## src/rtl/uart_line_rx_if.sv

```systemverilog
// Line-receiver bus: uart receive strobes in, held-line read/ack port out.
// The slave modport is the line receiver itself; the master is its environment.
interface uart_line_rx_if #(
  parameter int unsigned ADDR_W = 4
);
  logic              received;
  logic [7:0]        rx_byte;
  logic              recv_error;
  logic              line_valid;
  logic [ADDR_W:0]   line_len;
  logic [ADDR_W-1:0] rd_addr;
  logic [7:0]        rd_data;
  logic              line_ack;
  logic              overflow;
  logic              dropped;

  modport slave (
    input  received, rx_byte, recv_error, rd_addr, line_ack,
    output line_valid, line_len, rd_data, overflow, dropped
  );

  modport master (
    output received, rx_byte, recv_error, rd_addr, line_ack,
    input  line_valid, line_len, rd_data, overflow, dropped
  );
endinterface

```

## src/rtl/uart_line_rx.sv

```systemverilog
// Assembles uart receive bytes into a line buffer, holds a completed line for a consumer.
// Optional UART_LINE_RX_CASEFOLD_EN stores 'a'..'z' as uppercase.
module uart_line_rx #(
  parameter int unsigned ADDR_W = 4
) (
  input logic           clk,
  input logic           rst,
  uart_line_rx_if.slave bus
);
  localparam int unsigned DEPTH = 2 ** ADDR_W;

  typedef enum logic [1:0] {COLLECT, HOLD, DISCARD} state_t;

  state_t          state_q, state_d;
  logic [ADDR_W:0] count_q, count_d;
  logic [ADDR_W:0] len_q, len_d;
  logic            ovf_q, ovf_d;
  logic            drop_q, drop_d;
  logic            wr_en;
  logic [7:0]      wr_data;
  logic [7:0]      rd_q;
  logic            is_term;
  logic            full;
  logic [7:0]      mem [DEPTH];

  assign is_term = (bus.rx_byte == 8'h0A) || (bus.rx_byte == 8'h0D);
  // count never exceeds DEPTH, so its MSB alone flags a full buffer
  assign full    = count_q[ADDR_W];

`ifdef UART_LINE_RX_CASEFOLD_EN
  assign wr_data = (bus.rx_byte >= 8'h61 && bus.rx_byte <= 8'h7A) ?
                   (bus.rx_byte - 8'h20) : bus.rx_byte;
`else
  assign wr_data = bus.rx_byte;
`endif

  always_comb begin
    state_d = state_q;
    count_d = count_q;
    len_d   = len_q;
    ovf_d   = ovf_q;
    drop_d  = 1'b0;
    wr_en   = 1'b0;
    case (state_q)
      COLLECT: begin
        if (bus.received) begin
          if (is_term) begin
            if (count_q != '0) begin
              state_d = HOLD;
              len_d   = count_q;
              ovf_d   = 1'b0;
            end
          end else if (!full) begin
            wr_en   = 1'b1;
            count_d = count_q + (ADDR_W + 1)'(1);
          end else begin
            ovf_d   = 1'b1;
            state_d = DISCARD;
          end
        end else if (bus.recv_error) begin
          count_d = '0;
          state_d = DISCARD;
        end
      end
      DISCARD: begin
        if (bus.received && is_term) begin
          state_d = COLLECT;
          count_d = '0;
        end
      end
      HOLD: begin
        drop_d = bus.received;
        if (bus.line_ack) begin
          state_d = COLLECT;
          count_d = '0;
        end
      end
      default: state_d = COLLECT;
    endcase
  end

  always_ff @(posedge clk) begin
    if (rst) begin
      state_q <= COLLECT;
      count_q <= '0;
      len_q   <= '0;
      ovf_q   <= 1'b0;
      drop_q  <= 1'b0;
      rd_q    <= '0;
    end else begin
      state_q <= state_d;
      count_q <= count_d;
      len_q   <= len_d;
      ovf_q   <= ovf_d;
      drop_q  <= drop_d;
      rd_q    <= mem[bus.rd_addr];
    end
  end

  // Buffer RAM is deliberately not reset
  always_ff @(posedge clk) begin
    if (wr_en) mem[count_q[ADDR_W-1:0]] <= wr_data;
  end

  assign bus.line_valid = (state_q == HOLD);
  assign bus.line_len   = len_q;
  assign bus.rd_data    = rd_q;
  assign bus.overflow   = ovf_q;
  assign bus.dropped    = drop_q;
endmodule

```

## src/flat_wrapper.sv

```systemverilog
// flat-port wrapper written by rule: the top's interface ports become plain ports
module uart_line_rx_flat 
#(
  parameter int unsigned ADDR_W = 4
)
  (clk, rst, bus_received, bus_rx_byte, bus_recv_error, bus_rd_addr, bus_line_ack, bus_line_valid, bus_line_len, bus_rd_data, bus_overflow, bus_dropped);
  uart_line_rx_if #(.ADDR_W(ADDR_W)) bus_i ();
  input logic clk;
  input logic rst;
  input wire logic [$bits(bus_i.received)-1:0] bus_received;
  input wire logic [$bits(bus_i.rx_byte)-1:0] bus_rx_byte;
  input wire logic [$bits(bus_i.recv_error)-1:0] bus_recv_error;
  input wire logic [$bits(bus_i.rd_addr)-1:0] bus_rd_addr;
  input wire logic [$bits(bus_i.line_ack)-1:0] bus_line_ack;
  output wire logic [$bits(bus_i.line_valid)-1:0] bus_line_valid;
  output wire logic [$bits(bus_i.line_len)-1:0] bus_line_len;
  output wire logic [$bits(bus_i.rd_data)-1:0] bus_rd_data;
  output wire logic [$bits(bus_i.overflow)-1:0] bus_overflow;
  output wire logic [$bits(bus_i.dropped)-1:0] bus_dropped;
  assign bus_i.received = bus_received;
  assign bus_i.rx_byte = bus_rx_byte;
  assign bus_i.recv_error = bus_recv_error;
  assign bus_i.rd_addr = bus_rd_addr;
  assign bus_i.line_ack = bus_line_ack;
  assign bus_line_valid = bus_i.line_valid;
  assign bus_line_len = bus_i.line_len;
  assign bus_rd_data = bus_i.rd_data;
  assign bus_overflow = bus_i.overflow;
  assign bus_dropped = bus_i.dropped;
  uart_line_rx #(.ADDR_W(ADDR_W)) u_core (.clk(clk), .rst(rst), .bus(bus_i));
endmodule
```

## config.mk

```make
export PLATFORM = ihp-sg13g2
export DESIGN_NAME = uart_line_rx_flat
export DESIGN_NICKNAME = d
export VERILOG_FILES = /design/src/rtl/uart_line_rx_if.sv /design/src/rtl/uart_line_rx.sv /design/src/flat_wrapper.sv
export SDC_FILE = /design/constraint.sdc
export NUM_CORES = 1
export LEC_CHECK = 0
export ABC_CLOCK_PERIOD_IN_PS = 1100
export BUFFER_PORTS_ARGS = -buffer_cell sg13g2_buf_2
export CORE_UTILIZATION = 30
export CTS_BUF_LIST = sg13g2_buf_4 sg13g2_buf_8
export CTS_CLUSTER_SIZE = 8
export DETAILED_ROUTE_END_ITERATION = 10
export HOLD_SLACK_MARGIN = 0.06
export SETUP_SLACK_MARGIN = 0.4
export SYNTH_ARGS = -nofsm -noshare
export SYNTH_HDL_FRONTEND = slang
export SYNTH_SLANG_ARGS = --single-unit
export TNS_END_PERCENT = 1
```

## constraint.sdc

```tcl
create_clock -name clk -period 1.1 [get_ports clk]
set_input_delay 0.165 -clock clk [delete_from_list [all_inputs] [get_ports clk]]
set_output_delay 0.165 -clock clk [all_outputs]
set_load 0.005 [all_outputs]
```

* After elaboration in Yosys (flattened, before gate mapping)
Memory sizes are Yosys's and may differ from the RTL's. A register that Yosys moved wholly into a read port is not among the register bits. Cells that the tools add are included. Widths: inputs -> output; s select.
Operators by class: add/subtract/negate cells 1, equal/unequal tests 12, muxes and demuxes 24, bitwise logic cells 1, reductions and logical operators 12
Operator list (count):
- $mux 5 | 6
- $eq 8x4->1 const B | 2
- $pmux 5 s3 | 1
- $mux 2 | 7
- $reduce_and 5->1 | 2
- $mux 1 | 9
- $ne 3x3->1 const B | 3
- $reduce_and 4->1 | 2
- $pmux 2 s3 | 1
- $reduce_and 6->1 | 1
- $add 5x1->5 const B | 1
- $reduce_bool 5->1 | 1
- $ne 2x2->1 const B | 2
- $ne 4x2->1 const B | 1
- $ne 4x4->1 const B | 1
- $reduce_bool 3->1 | 1
- $eq 2x1->1 const B | 1
- $eq 2x2->1 const B | 1
- $logic_not 2->1 | 1
- $ne 2x1->1 const B | 1
- $reduce_bool 2->1 | 1
- $reduce_or 2->1 | 1
- $logic_and 1x1->1 | 1
- $logic_or 1x1->1 | 1
- $not 1->1 | 1
Storage, ports and cells: bits in registers 14, RAM bits 128, word-level logic and storage cells 57, memories kept 1
Memories:
- u_core.mem | depth 16, bits a word 8, rd ports 1, clocked after memory_dff 1, wr ports 1, RTL line uart_line_rx.sv:24 | logic [7:0] mem [DEPTH];

* Longest topological paths before layout
Gate-level depths: netlist of run 1.
depth in word-level cells 7, gate-level depth with buffers 8, gate-level depth less buffers 5

* Least setup slack after synthesis of run 1
OpenSTA, ideal clock, no wires.
path type input-to-reg, from in bus_rd_addr[2], to reg u_core.rd_q[0] (netlist: u_core.bus.rd_data[0]) (read register of u_core.mem), library setup time 0.122 ns, data arrival time 1.057 ns, data required time 0.978 ns, path slack -0.080 ns, stages on the path 5, buffers on the path 2, cell sequence buf_1 -> buf_2 -> mux4_1 -> mux4_1 -> nor2b_1
RTL lines:
- start: declaration | RTL line flat_wrapper.sv:13 | input wire logic [$bits(bus_i.rd_addr)-1:0] bus_rd_addr;
- end: declaration | RTL line uart_line_rx.sv:21 | logic [7:0] rd_q;

* Worst setup path after layout of run 1
from reg u_core.state_q[0], to mem u_core.mem[14][5]
Between the ends: cells in the longest elaborated chain, start to end 4
Ends and longest elaborated chain:
- start: declaration | RTL line uart_line_rx.sv:14 | state_t state_q, state_d;
- start signal: assignment | RTL line uart_line_rx.sv:91 | state_q <= state_d;
- $logic_not 2->1 | RTL line uart_line_rx.sv:44 | case (state_q)
- $mux 1 | RTL line uart_line_rx.sv:44
- $mux 1 | RTL line uart_line_rx.sv:102 | if (wr_en) mem[count_q[ADDR_W-1:0]] <= wr_data;
- $mux 1 (implied by the code) | RTL line uart_line_rx.sv:102
- end: declaration | RTL line uart_line_rx.sv:24
No other way between the ends.

==> PnR_summary.wiki, run 1 <==
{| class="wikitable"
! Metric !! Value
|-
| Final Wtd Congestion || around 0.44
|-
| Crit-path cells || nand2b_2, nor2_2, buf_2, nand3_1, buf_4, nor3_2, buf_4, mux2_1
|-
| Finished Cell Area || approximately 0.017 mm2
|-
| Metal3 routed WL || 11.1 mm
|-
| CORE AREA || approximately 0.043 mm2
|-
| Distinct cell type count of the synthesized netlist || 32
|-
| Starting density of the core || 30.8%
|-
| R2R Setup Slk || -0.15 ns
|-
| Peak supply drop || about 10,000 uV
|-
| Wire length on Metal4 || around 280 um
|-
| Synth top area share || a little under three fifths
|-
| Clock buffer depth || 3
|-
| Clk pin slew, worst setup/hold paths || approximately 0.03 ns
|-
| Full die area || 0.0595 mm2
|-
| Total DRC errors in the routed layout || 0
|-
| Vias per Instance || between 5 and 6
|-
| Leading cell types by total area after synthesis || dfrbpq_1 (56%), mux2_1 (19%), mux4_1 (10%), buf_8 (2.2%), buf_2 (1.2%)
|-
| Total Routing Usage GR || 5.56%
|-
| Worst Hold Depth || 2
|-
| Total number of yosys warnings || 1
|-
| Post-route clock skew || roughly 0.0067 ns
|-
| Startpoint of the lowest-slack register-to-register path || u_core.state_q[0]
|-
| Measured slew at the worst slew-check pin || around 0.2 ns
|-
| Worst hold slack across all endpoints || 0.127 ns
|-
| Tap Count || 0
|-
| Ys flop type || dfrbpq_1
|-
| Final min period || 1.25 ns
|-
| Via count of the first global-routing pass || just over 5,000
|-
| Total power divided by cell area || ~830 mW/mm2
|-
| Standby leakage power || around 1700 nW
|-
| Startpoint kind of the worst setup timing path || flop
|-
| Sequential element share of the synthesized area || 56.1%
|-
| Smallest setup slack after layout || -0.150 ns
|-
| Total design power || ~14 mW
|-
| Dpl hpwl || between 15 and 20 mm
|-
| Crit-path max FO || 4
|-
| DRT iter0 DRCs || between 150 and 200
|-
| Final routed wire length divided by cell count || a little under 30 um
|-
| Share of the cycle needed by the critical path after routing || 114%
|-
| Number of cells after detailed placement || 766
|-
| Count of fill cells added during filler insertion || 2,510
|-
| Initial DRT Pass Iterations || 4
|-
| Top Ports || 33
|-
| Relative slew slack || between 90% and 100%
|-
| Pins over their fanout limit || 1
|-
| Final number of setup-violating endpoints || 117
|-
| Layout Utilization || around 40%
|-
| Post-detailed-placement cell area || 0.0153 mm2
|-
| RSZ-0062 raised after global routing || true
|-
| Total wire length after detailed routing || 24.2 mm
|-
| Source of the worst hold timing path || rst
|-
| CP Data Required Time || 1.28 ns
|-
| Post-DRT Antenna Nets || 0
|-
| H-tree depth || 5
|-
| Largest net degree at the start of global routing || 17
|-
| Fmax || between 0.7 and 0.8 GHz
|-
| Pins over their slew limit || 0
|-
| R2R depth || 8
|-
| Largest stage delay on the critical path || 0.17 ns
|-
| Gate count after technology mapping || 511
|-
| Die Span Y || ~240 um
|-
| Initial antenna violation count || 0
|-
| Violated checks || max-fanout violations, negative setup slack
|-
| Critical path class || flop to flop
|-
| Ratio of cells with drive above 1 in the final layout || between 20% and 30%
|-
| Reported max-cap violation count || 0
|-
| # nets final || 841
|-
| Congestion Overflow GR || 0
|-
| Synth-to-Final Area Change || 27.8%
|-
| WHS Endpoint || u_core.bus.rd_data[6]
|-
| Worst reg2reg path endpoint || u_core.mem[14][5]
|-
| Insertion delay to the later sink of the worst-skew pair || between 0.3 and 0.4 ns
|-
| X dimension of the die || between 200 and 250 um
|-
| CTS tree || done
|-
| Number of buffers inserted by port buffering || 32
|-
| Cell area after synthesis || 0.0131 mm2
|-
| Buffer type at the clock tree root || buf_8
|-
| Post-synthesis sequential element count || 150
|-
| Slowest CP cell || dfrbpq_1
|-
| Metal2 layer wirelength in the final routing || 12.8 mm
|-
| Most used cell along the critical path || buf_4
|-
| Type of the worst min-delay path || input pin to flop
|-
| Arrival time of the worst setup path || between 1 and 1.5 ns
|-
| Count of placed standard cells in the final layout, fillers left out || between 800 and 900
|-
| Sum of negative setup slack || -9.77 ns
|-
| ANT cells || 0
|-
| Total count of hold-check failures in the final report || 0
|-
| Status || finished, violations left
|-
| Number of clock sinks || 150
|-
| Highest-count cells in the layout ignoring fill and taps || tiehi (150), mux2_1 (135), dfrbpq_1 (132), buf_1 (78), buf_8 (71)
|-
| Inserted Clock Buffers || 49
|-
| Overall via count from detail_route || around 4,600
|-
| Post-Syn Area per Cell || between 20 and 30 um2
|-
| First-pass GRT wire length || 36.5 mm
|-
| Critical Path Sink Type || flop
|-
| Library cell occupying the most area in the post-synthesis netlist || dfrbpq_1
|-
| Site row count || 54
|-
| Post-placement setup slack || -0.326 ns
|-
| Commonest non-fill, non-tap cell in the layout || tiehi
|}
==> critical path, delay by kind of cell, from the launching register on <==
family                 cells  cell delay (ns)
muxes                      1             0.16
DFF                        1             0.17
and+or+nand+nor            4             0.44
buffers and inverters      3             0.37
==> synthesized netlist by cell type (8+ instances only) <==
cell      count
nor3_1       10
o21ai_1      11
nor3_2        9
a21oi_1      10
dfrbpq_1    150
buf_8        12
mux4_1       35
buf_2        17
nor2_1       15
buf_1        20
nand2_1      16
nor2b_1      13
nand3_1       8
mux2_1      135
==> sequential cells by signal, indices dropped and copies added, names as in the netlist <==
signal / count
u_core.state_q: 2
u_core.bus.rd_data: 8
u_core.bus.line_len: 5
u_core.mem: 128
u_core.bus.overflow: 1
u_core.count_q: 5
u_core.bus.dropped: 1
==> cell families after synthesis <==
kind of cell | synth area share (%)
simple gates | 7.12
buf+inv | 5.24
mux | 28.9
other cells | 0.0554
compound gates | 2.58
flops | 56.1
==> worst max-delay path by stage <==
stage / depth (start not counted) / endpoint / start
final: 8 / u_core.mem[14][5] / u_core.state_q[0]
after global routing: 8 / u_core.mem[2][1] / u_core.state_q[0]
after CTS: 8 / u_core.mem[2][7] / u_core.state_q[0]
after detailed placement: 6 / u_core.mem[13][4] / bus_rx_byte[0]
after global placement: 6 / u_core.mem[12][6] / bus_rx_byte[0]
after floorplan: 7 / u_core.mem[13][2] / u_core.state_q[0]
==> metal layers <==
layer	GRT usage (%)	share of wire [%]
Metal2	13.3	53
Metal5	0	0
Metal4	0	1.2
Metal3	9.33	46
==> layout make-up <==
cell class              count  area [um2]  area share, %
inverters                   8        45.4          0.271
tie cells                 150        1090           6.51
clock inverters            10        54.4          0.325
flip-flops and latches    150        7380           44.1
clock buffers              49        1160           6.91
multi-input cells         299        5130           30.7
repair buffers            166        1870           11.2
==> repair_timing <==
action | in CTS | in global routing
cloned | 0 | 0
pin swaps | 17 | 6
endpoints found under the setup margin | 166 | 166
setup buffers | 7 | 0
hold buffers | 0 | 0
resized for setup | 26 | 16
==> power by group <==
part	switching (mW)	internal (mW)
Sequential	0.102	7.82
Clock	1.74	3.28
Combinational	0.380	0.500
Note: power is estimated with default switching activity, not from simulation.
==> run 2: changes to the inputs <==
CTS_BUF_LIST = sg13g2_buf_16   (was sg13g2_buf_4 sg13g2_buf_8)
==> run 2 against run 1 <==
Compared with the run above: the run still ends with max-fanout violations, negative setup slack unresolved; via count rose by 1.1%; highest routed layer unchanged; wire length increased by 1.2%; sequential power about the same; die area unchanged; sequential share of layout area is 2.8 points lower; non-clock buffer count is 4 higher; clock skew grew 0.014 ns; largest cell class unchanged; clock power is 75% higher.
==> PnR_summary.wiki, run 2 (synthesis gave the netlist of run 1 again) <==
{| class="wikitable"
! Metric !! Value
|-
| RSZ-0062 raised after global routing || true
|-
| CTS tree || done
|-
| Startpoint kind of the worst setup timing path || flop
|-
| Startpoint of the lowest-slack register-to-register path || u_core.state_q[0]
|-
| Post-route clock skew || 0.0204 ns (+0.0137 ns)
|-
| Buffer type at the clock tree root || buf_16
|-
| Worst Hold Depth || 2 (unchanged)
|-
| Commonest non-fill, non-tap cell in the layout || tiehi
|-
| ANT cells || 0 (unchanged)
|-
| CP Data Required Time || 1.28 ns (about the same)
|-
| Total count of hold-check failures in the final report || 0 (unchanged)
|-
| Internal Power || 14.8 mW (+28%)
|-
| CORE AREA || 0.0425 mm2 (unchanged)
|-
| Standby leakage power || 1700 nW (-1.9%)
|-
| Site row count || 54 (unchanged)
|-
| Top Ports || 33 (unchanged)
|-
| Initial DRT Pass Iterations || 4 (unchanged)
|-
| Final Wtd Congestion || 0.439 (unchanged)
|-
| Switching part of the total || 15.8% (-0.22 points)
|-
| Cts-stage hold buffer count || 0 (unchanged)
|-
| R2R depth || 9 (+1)
|-
| First-pass GRT wire length || 36.8 mm (+0.91%)
|-
| Number of buffers inserted by port buffering || 32 (unchanged)
|-
| Starting density of the core || 30.8% (unchanged)
|-
| DRT iter0 DRCs || 178 (-3.8%)
|-
| Ratio of cells with drive above 1 in the final layout || 20.8% (-1.7 points)
|-
| Final number of setup-violating endpoints || 127 (+8.5%)
|-
| Vias per Instance || 5.55 (+0.61%)
|-
| Die Span Y || 244 um (unchanged)
|-
| Peak supply drop || 6640 uV (-34%)
|-
| Violated checks || max-fanout violations, negative setup slack
|-
| Total wire length after detailed routing || 24.5 mm (+1.2%)
|-
| Arrival time of the worst setup path || 1.50 ns (+0.07 ns)
|-
| Crit-path max FO || 4 (unchanged)
|-
| Critical path class || flop to flop
|-
| R2R Setup Slk || -0.23 ns (-0.08 ns)
|-
| Combinational fraction of design power || 5.1% (-1.3 points)
|-
| Inserted Clock Buffers || 49 (unchanged)
|-
| Highest-count cells in the layout ignoring fill and taps || tiehi (150), dfrbpq_1 (146), mux2_1 (135), buf_1 (80), buf_16 (52)
|-
| Dpl hpwl || 17.9 mm (unchanged)
|-
| Setup crit start || u_core.state_q[0]
|-
| Flip-flop count of the largest register after layout || 128 (unchanged)
|-
| Synth-to-Final Area Change || 36.0%
|-
| Power spent charging and discharging nets || 2.78 mW (+25%)
|-
| Worst reg2reg path endpoint || u_core.mem[2][3]
|-
| Pins over their fanout limit || 1 (unchanged)
|-
| Largest net degree at the start of global routing || 17 (unchanged)
|-
| Overall via count from detail_route || 4,638 (+1.1%)
|-
| X dimension of the die || 244 um (unchanged)
|-
| Reported max-cap violation count || 0 (unchanged)
|-
| Tap Count || 0 (unchanged)
|-
| Fmax || 0.754 GHz (-5.8%)
|-
| Pins over their slew limit || 0 (unchanged)
|-
| Clock buffer depth || 3 (unchanged)
|-
| Clk network pwr share || 49.9% (+14 points)
|-
| Total power divided by cell area || 987 mW/mm2 (+20%)
|-
| Type of the worst min-delay path || input pin to flop
|-
| Critical Path Sink Type || flop
|-
| Insertion delay to the later sink of the worst-skew pair || 0.30 ns (about the same)
|-
| Sum of negative setup slack || -11.59 ns (-1.81 ns)
|-
| Total DRC errors in the routed layout || 0 (unchanged)
|-
| H-tree depth || 5 (unchanged)
|-
| Post-DRT Antenna Nets || 0 (unchanged)
|-
| Clk pin slew, worst setup/hold paths || 0.02 ns (about the same)
|-
| Metal2 layer wirelength in the final routing || 13.2 mm (+3.1%)
|-
| Wire length on Metal4 || 182 um (-35%)
|-
| Relative slew slack || 91.9% (about the same)
|-
| Sequential share of power || 45.1% (-12 points)
|-
| Status || finished, violations left
|-
| Number of clock sinks || 150 (unchanged)
|-
| WHS Endpoint || u_core.bus.rd_data[6]
|-
| Source of the worst hold timing path || rst
|-
| Initial antenna violation count || 0 (unchanged)
|-
| Measured slew at the worst slew-check pin || 0.202 ns (+0.000787 ns)
|-
| Smallest setup slack after layout || -0.227 ns (-0.0763 ns)
|-
| Total design power || 17.6 mW (+27%)
|-
| # nets final || 845 (+0.48%)
|-
| Final routed wire length divided by cell count || 29.3 um (+0.70%)
|-
| Congestion Overflow GR || 0 (unchanged)
|-
| Metal3 routed WL || 11.1 mm (-0.11%)
|-
| Final min period || 1.33 ns (+0.0763 ns)
|-
| Via count of the first global-routing pass || 5,141 (-0.097%)
|-
| Total Routing Usage GR || 5.63% (+0.072 points)
|-
| Share of the cycle needed by the critical path after routing || 121% (+6.9 points)
|-
| Full die area || 0.0595 mm2 (unchanged)
|}
run 2: cell types whose count changed in the layout (fill, tap and decap cells not counted), moves of 2 or more:
cell and change:
buf_1 +2, buf_16 +49, buf_2 +2, buf_8 -48, dfrbpq_1 +14, dfrbpq_2 -14
run 2: worst max path at each step:
| stage | endpoint | depth (start not counted) | slack, ns |
|---|---|---|---|
| after global routing | u_core.mem[2][1] | 8 | -0.32 |
| after floorplan | u_core.mem[13][2] | 7 | -0.05 |
| final | u_core.mem[2][3] | 9 | -0.23 |
| after detailed placement | u_core.mem[13][4] | 6 | -0.33 |
| after global placement | u_core.mem[12][6] | 6 | -0.31 |
| after CTS | u_core.mem[2][1] | 8 | -0.16 |
run 2: critical path: stages (launching register included):
cell	delay, ns
dfrbpq_1	0.17
nand2b_2	0.11
nor2_2	0.11
buf_2	0.11
nand3_1	0.09
buf_4	0.11
nor3_2	0.14
buf_2	0.13
buf_8	0.08
mux2_1	0.15
run 2: power by group through the flow:
stage               Clock, mW  Sequential (mW)  Combinational (mW)
floorplan                   0             7.93               0.628
global placement            0             7.96               0.850
detailed placement          0             7.97               0.854
CTS                      8.84             7.92               0.877
global route             9.09             7.95               0.962
finish                   8.76             7.92               0.890
run 2: repair_timing:
| action | in CTS | in global routing |
|---|---|---|
| endpoints found under the setup margin | 166 | 166 |
| cloned | 0 | 0 |
| pin swaps | 17 | 7 |
| gates resized for setup | 25 | 5 |
| setup buffers | 7 | 4 |
run 2: layer usage:
| metal | GRT usage (%) | vias up | part of all wire (%) |
|---|---|---|---|
| Metal1 | - | 2507 | - |
| Metal2 | 13.5 | 2080 | 54 |
| Metal3 | 9.37 | 51 | 45 |
| Metal4 | 0 | 0 | 0.74 |
| Metal5 | 0 | - | 0 |
run 2: area by class of cell:
type / instances / area, um2
repair buffers: 170 / 1920
clock inverters: 10 / 54.4
inverters: 8 / 45.4
fillers: 2413 / 24700
clock buffers: 49 / 2220
multi-input cells: 299 / 5120
tie cells: 150 / 1090
flip-flops and latches: 150 / 7360
run 2: stage by stage:
stage | cells | setup WS [ns] | area, um2 | hold slack, ns | util (%)
2_1_floorplan | 660 | -0.0502 | 14200 | 0.280 | -
3_3_place_gp | 766 | -0.311 | 15300 | 0.285 | 35.9
3_5_place_dp | 766 | -0.326 | 15300 | 0.290 | 35.9
4_1_cts | 832 | -0.157 | 17800 | 0.140 | 41.8
5_1_grt | 836 | -0.319 | 17800 | 0.0901 | 41.9
6_report | 836 | -0.227 | 17800 | 0.149 | 41.9
